$ cat src/rtl/toggle_handshake_rx.sv
// Receive side of a two-phase toggle request/acknowledge link.
// Synchronises REQ_T, captures DIN, hands it off over VALID/READY and answers with an ACK_T toggle.
module toggle_handshake_rx #(
    parameter int DATA_W      = 8,
    parameter int SYNC_STAGES = 2,
    parameter int CNT_W       = 8
) (
    input  logic              CLK,
    input  logic              RST,
    input  logic              REQ_T,
    input  logic [DATA_W-1:0] DIN,
    input  logic              READY,
    output logic [DATA_W-1:0] DOUT,
    output logic              VALID,
    output logic              ACK_T,
    output logic              ERR,
    output logic [CNT_W-1:0]  EVT_CNT
);

    // state | meaning
    // IDLE  | no word held, waiting for a request toggle
    // HOLD  | DOUT holds a word the consumer has not taken yet

    typedef enum logic {
        IDLE = 1'b0,
        HOLD = 1'b1
    } state_t;

    generate
        if (SYNC_STAGES < 2) begin : g_bad_sync_stages
            $error("toggle_handshake_rx: SYNC_STAGES must be 2 or more");
        end
    endgenerate

    state_t                 state;
    state_t                 state_nxt;
    logic [SYNC_STAGES-1:0] sync_q;
    logic                   sync_req;
    logic                   req_prev;
    logic                   req_edge;
    logic                   capture;
    logic                   consume;

    // Whole design runs on the falling edge of CLK.
    always_ff @(negedge CLK or posedge RST) begin
        if (RST) begin
            sync_q <= '0;
        end else begin
            sync_q <= {sync_q[SYNC_STAGES-2:0], REQ_T};
        end
    end

    assign sync_req = sync_q[SYNC_STAGES-1];
    assign req_edge = sync_req ^ req_prev;
    assign capture  = (state == IDLE) && req_edge;
    assign consume  = (state == HOLD) && READY;

    always_ff @(negedge CLK or posedge RST) begin
        if (RST) begin
            state <= IDLE;
        end else begin
            state <= state_nxt;
        end
    end

    always_comb begin
        state_nxt = state;
        case (state)
            IDLE:    if (req_edge) state_nxt = HOLD;
            HOLD:    if (READY)    state_nxt = IDLE;
            default: state_nxt = IDLE;
        endcase
    end

    always_comb begin
        VALID = (state == HOLD);
    end

    // A toggle seen while holding is absorbed here too, so it never becomes a second capture.
    always_ff @(negedge CLK or posedge RST) begin
        if (RST) begin
            req_prev <= 1'b0;
            DOUT     <= '0;
            ACK_T    <= 1'b0;
            ERR      <= 1'b0;
            EVT_CNT  <= '0;
        end else begin
            if (req_edge) begin
                req_prev <= sync_req;
            end
            if (capture) begin
                DOUT <= DIN;
            end
            if ((state == HOLD) && req_edge) begin
                ERR <= 1'b1;
            end
            if (consume) begin
                ACK_T   <= ~ACK_T;
                EVT_CNT <= EVT_CNT + CNT_W'(1);
            end
        end
    end

endmodule

$ cat config.mk
export PLATFORM = asap7
export DESIGN_NAME = toggle_handshake_rx
export DESIGN_NICKNAME = d
export VERILOG_FILES = /design/src/rtl/toggle_handshake_rx.sv
export SDC_FILE = /design/constraint.sdc
export NUM_CORES = 1
export LEC_CHECK = 0
export BUFFER_PORTS_ARGS = -buffer_cell BUFx2_ASAP7_75t_R
export CORE_MARGIN = 1
export CORE_UTILIZATION = 40
export CORNER = TC
export DETAILED_ROUTE_END_ITERATION = 8
export GPL_TIMING_DRIVEN = 0
export PLACE_DENSITY = 0.73
export REMOVE_ABC_BUFFERS = 1
export SLEW_MARGIN = 20
export SYNTH_ARGS = -nofsm -noshare
export SYNTH_HDL_FRONTEND = slang
export SYNTH_SLANG_ARGS = --single-unit
$ cat constraint.sdc
# times in ps, capacitances in fF
create_clock -name CLK -period 230 [get_ports CLK]
set_input_delay 11.5 -clock CLK [delete_from_list [all_inputs] [get_ports CLK]]
set_output_delay 11.5 -clock CLK [all_outputs]
set_load 1 [all_outputs]
Yosys cells after proc, flatten, opt, wreduce, memory -nomap -nowiden
Cells that the tools add are included.
Widths: inputs -> output; s select.
- $add $sub $neg: 1
- multiplexer cells: 3
- bitwise gates (word level): 3
- reduce and logical (&&, ||, !) cells: 3
- operator list (cell ; number):
    $add 8x1->8 const B ; 1
    $logic_and 1x1->1 ; 3
    $mux 1 ; 2
    $not 1->1 ; 2
    $pmux 1 s2 ; 1
    $xor 1x1->1 ; 1
- register bits after elaboration: 22
- input port bits: 12
- output and inout bits: 19

Depth between registers and ports, before layout
- depth in word-level cells: 3
- depth in mapped cells: 6
- depth with buffers taken out: 4

==> run_results.csv <==
group,metric,value,unit
setup_path,critPathLaunchType,"register",
yosys,ys_async_sr_fraction,1.00,
hold_path,hp-class,"reg -> reg",
detailed_routing,via_per_inst,4.70,
setup_path,cp_max_fo,2,
setup_path,worst-path-buf-inv,2,
sta,final_max_slew_viol_count,0,
setup_path,max_stage_delay,63,ps
setup_path,path_depth,2,
grt,grt_first_pass_wirelength,442,um
yosys,synth_top_cell_area_share,0.603,
clock_network,clockRootBuffer,"BUFx2",
outcome,status,"complete, but fails checks",
detailed_routing,drt-initial-drc-count,11,
yosys,synthesis.area,13.8,um2
setup_path,crit_family,"flip-flops",
grt,grt_max_degree,23,
power,clock_power_share,0.230,
placement,dp_hpwl,174,um
yosys,syn-instance-count,87,
final_layout,fill_cells,178,
floorplan,rows,21,
sta,skew,6.89,ps
clock_network,h-tree-depth,1,
yosys,yosysTopAreaCell,"DFFASRHQNx1",
floorplan,die_x,7.88,um
sta,setup-violations-final,23,
setup_path,worstPathArrival,282,ps
setup_path,rr_worst_depth,5,
yosys,synth.most_common_cell,"INVx1",
detailed_routing,postRouteAntennaNets,0,
floorplan,start_util,0.418,
setup_path,critPathKind,"reg -> out",
clock_network,holdBufCountCts,0,
clock_network,tritoncts,"done",
sta,finalHoldViolCount,0,
setup_path,critPathRequiredTime,219,ps
floorplan,dieArea,62.1,um2
outcome,violations,"setup timing",
clock_network,clkSinkCount,22,
final_layout,fin_nets,202,
clock_network,clk_pin_slew,16,ps
clock_network,clk_latency,66,ps
clock_network,clockBufferDepth,2,
final_layout,num_antenna_cells,0,
sta,fin_tns_setup,-1140,ps
placement,port_buffers,30,
setup_path,cp_cell_sequence,"INVx1, BUFx3",
power,swShare,0.315,
setup_path,slowest_stage,"DFFASRHQNx1",
power,pwr-share-comb,0.455,
power,internal_power,0.422,mW
final_layout,synthToLayoutAreaGrowth,61.9,%
power,p_leak,15.8,nW
detailed_routing,drtPass1Iterations,2,
yosys,syn_avg_cell_area,0.159,um2
power,power,0.617,mW
hold_path,whs_path_depth,1,
placement,place_ws,-64.0,ps
yosys,ys_types,15,
sta,setup_slack,-63.1,ps
flow_run,max-cap-violations,0,
yosys,yosys_warnings,1,
sta,rsz0062_at_grt,"true",
detailed_routing,wl_per_cell,1.12,um
sta,maxSlewHeadroom,0.431,
final_layout,post-route-cell-area,22.4,um2
floorplan,io_pins,31,
detailed_routing,drc,0,
yosys,synth_area_leaders,"DFFASRHQNx1, INVx1, XNOR2x2, OA21x2, NAND2x1",
placement,placed_area,18.0,um2
grt,grt-ovfl-total,0,
clock_network,cts_buffers,3,
sta,tightest_slew,182,ps
yosys,yosys-top-cells-count,"INVx1, DFFASRHQNx1, NAND2x1, OA21x2, XNOR2x2",
grt,grtUsageTotal,0.0569,
final_layout,layout-drive-gt1-share,0.444,
yosys,synthFlopType,"DFFASRHQNx1",
placement,gp_congestion,0.476,
final_layout,utilization,0.677,
power,power.density,27600,nW/um2
setup_path,cp-end-kind,"output pin",
yosys,synth-seq-cells,22,
power,p_seq_frac,0.315,
power,irDropWorstVdd,15.4,mV
detailed_routing,vias,1086,
power,p_sw,0.195,mW
floorplan,die_h,7.88,um
detailed_routing,wl,258,um
yosys,yosysSeqAreaShare,0.603,
floorplan,core,33.1,um2
grt,grt_pass1_vias,1231,
## cell usage in the layout (no fill, tap or decap)
cell type and count:
BUFx3 46, INVx1 42, DFFASRHQNx1 22, TIEHIx1 22
BUFx2 14, NAND2x1 8, OA21x2 8, XNOR2x2 6
OR3x1 4, INVx2 3, AND2x2 3, OAI21x1 3
XNOR2x1 2, OR4x2 1, OR4x1 1, OR2x2 1
AOI21x1 1, BUFx24 1, BUFx6f 1
## power by group through the flow
stage / Clock (mW) / Sequential, mW / Combinational, mW
after global routing: 0.151 / 0.197 / 0.295
after floorplan: 0.0227 / 0.203 / 0.111
after CTS: 0.142 / 0.195 / 0.262
final: 0.142 / 0.194 / 0.281
after global placement: 0.0227 / 0.207 / 0.163
after detailed placement: 0.0227 / 0.208 / 0.165
## sequential cells by signal (all words and copies together), names as in the netlist
register	cells
DOUT	8
EVT_CNT	8
sync_q	2
ACK_T	1
ERR	1
VALID	1
req_prev	1
## what timing repair did
item                                    CTS  global route
endpoints found under the setup margin   22            23
setup buffers                            22             6
gates resized for setup                  22             1
pin swaps                                 3             0
## kinds of logic (layout without fill, tap and decap cells)
| group | after synthesis | count (layout) | share of synthesized area |
|---|---|---|---|
| AOI/OAI and AO/OA | 12 | 12 | 0.0928 |
| and+or+nand+nor | 18 | 18 | 0.117 |
| DFF | 22 | 22 | 0.603 |
| buffers and inverters | 26 | 107 | 0.0886 |
| xor gates and xnor gates | 8 | 8 | 0.0949 |
| other | 1 | 22 | 0.00316 |
## per-layer routing
layer / GRT usage / share of wire / routed length (um)
M7: 0 / 0 / 0
M6: 0 / 0 / 0
M5: 0.0375 / 0.074 / 19
M4: 0.0354 / 0.093 / 24
M3: 0.127 / 0.55 / 141
M2: 0.0804 / 0.28 / 73
## worst register-to-register path, stage delays in order, from the launching register on
cell         delay, ps
DFFASRHQNx1         62
BUFx3               25
OR3x1               31
OR4x2               52
OR4x1               41
XNOR2x1             15
## path summary, 6_finish.rpt
| kind | startpoint | to | slack [ps] |
|---|---|---|---|
| worst max-delay path | EVT_CNT[4] | EVT_CNT[4] | -63 |
| worst min register to register | sync_q[0] | sync_q[1] | 45 |
| max in group asynchronous | RST | EVT_CNT[1] | 90 |
| worst max register to register | EVT_CNT[0] | EVT_CNT[7] | -19 |
| min in group asynchronous | RST | EVT_CNT[5] | 101 |
| worst min-delay path | sync_q[0] | sync_q[1] | 45 |
## cell type report
| class | count | area [um2] | share of cell area |
|---|---|---|---|
| clock buffers | 4 | 0.656 | 0.0293 |
| clock inverters | 22 | 0.962 | 0.0430 |
| inverters | 23 | 1.05 | 0.0469 |
| multi-input cells | 38 | 4.21 | 0.188 |
| flip-flops and latches | 22 | 8.34 | 0.373 |
| well taps | 42 | 1.22 | 0.0547 |
| tie cells | 22 | 0.962 | 0.0430 |
| repair buffers | 58 | 4.97 | 0.222 |
## per-stage QoR
step           hold WS, ps  cells
2_1_floorplan         46.6    106
5_1_grt               46.1    231
6_report              44.5    231
3_3_place_gp          46.9    178
3_5_place_dp          47.5    178
4_1_cts               44.6    225
(Power assumes the default switching activity.)
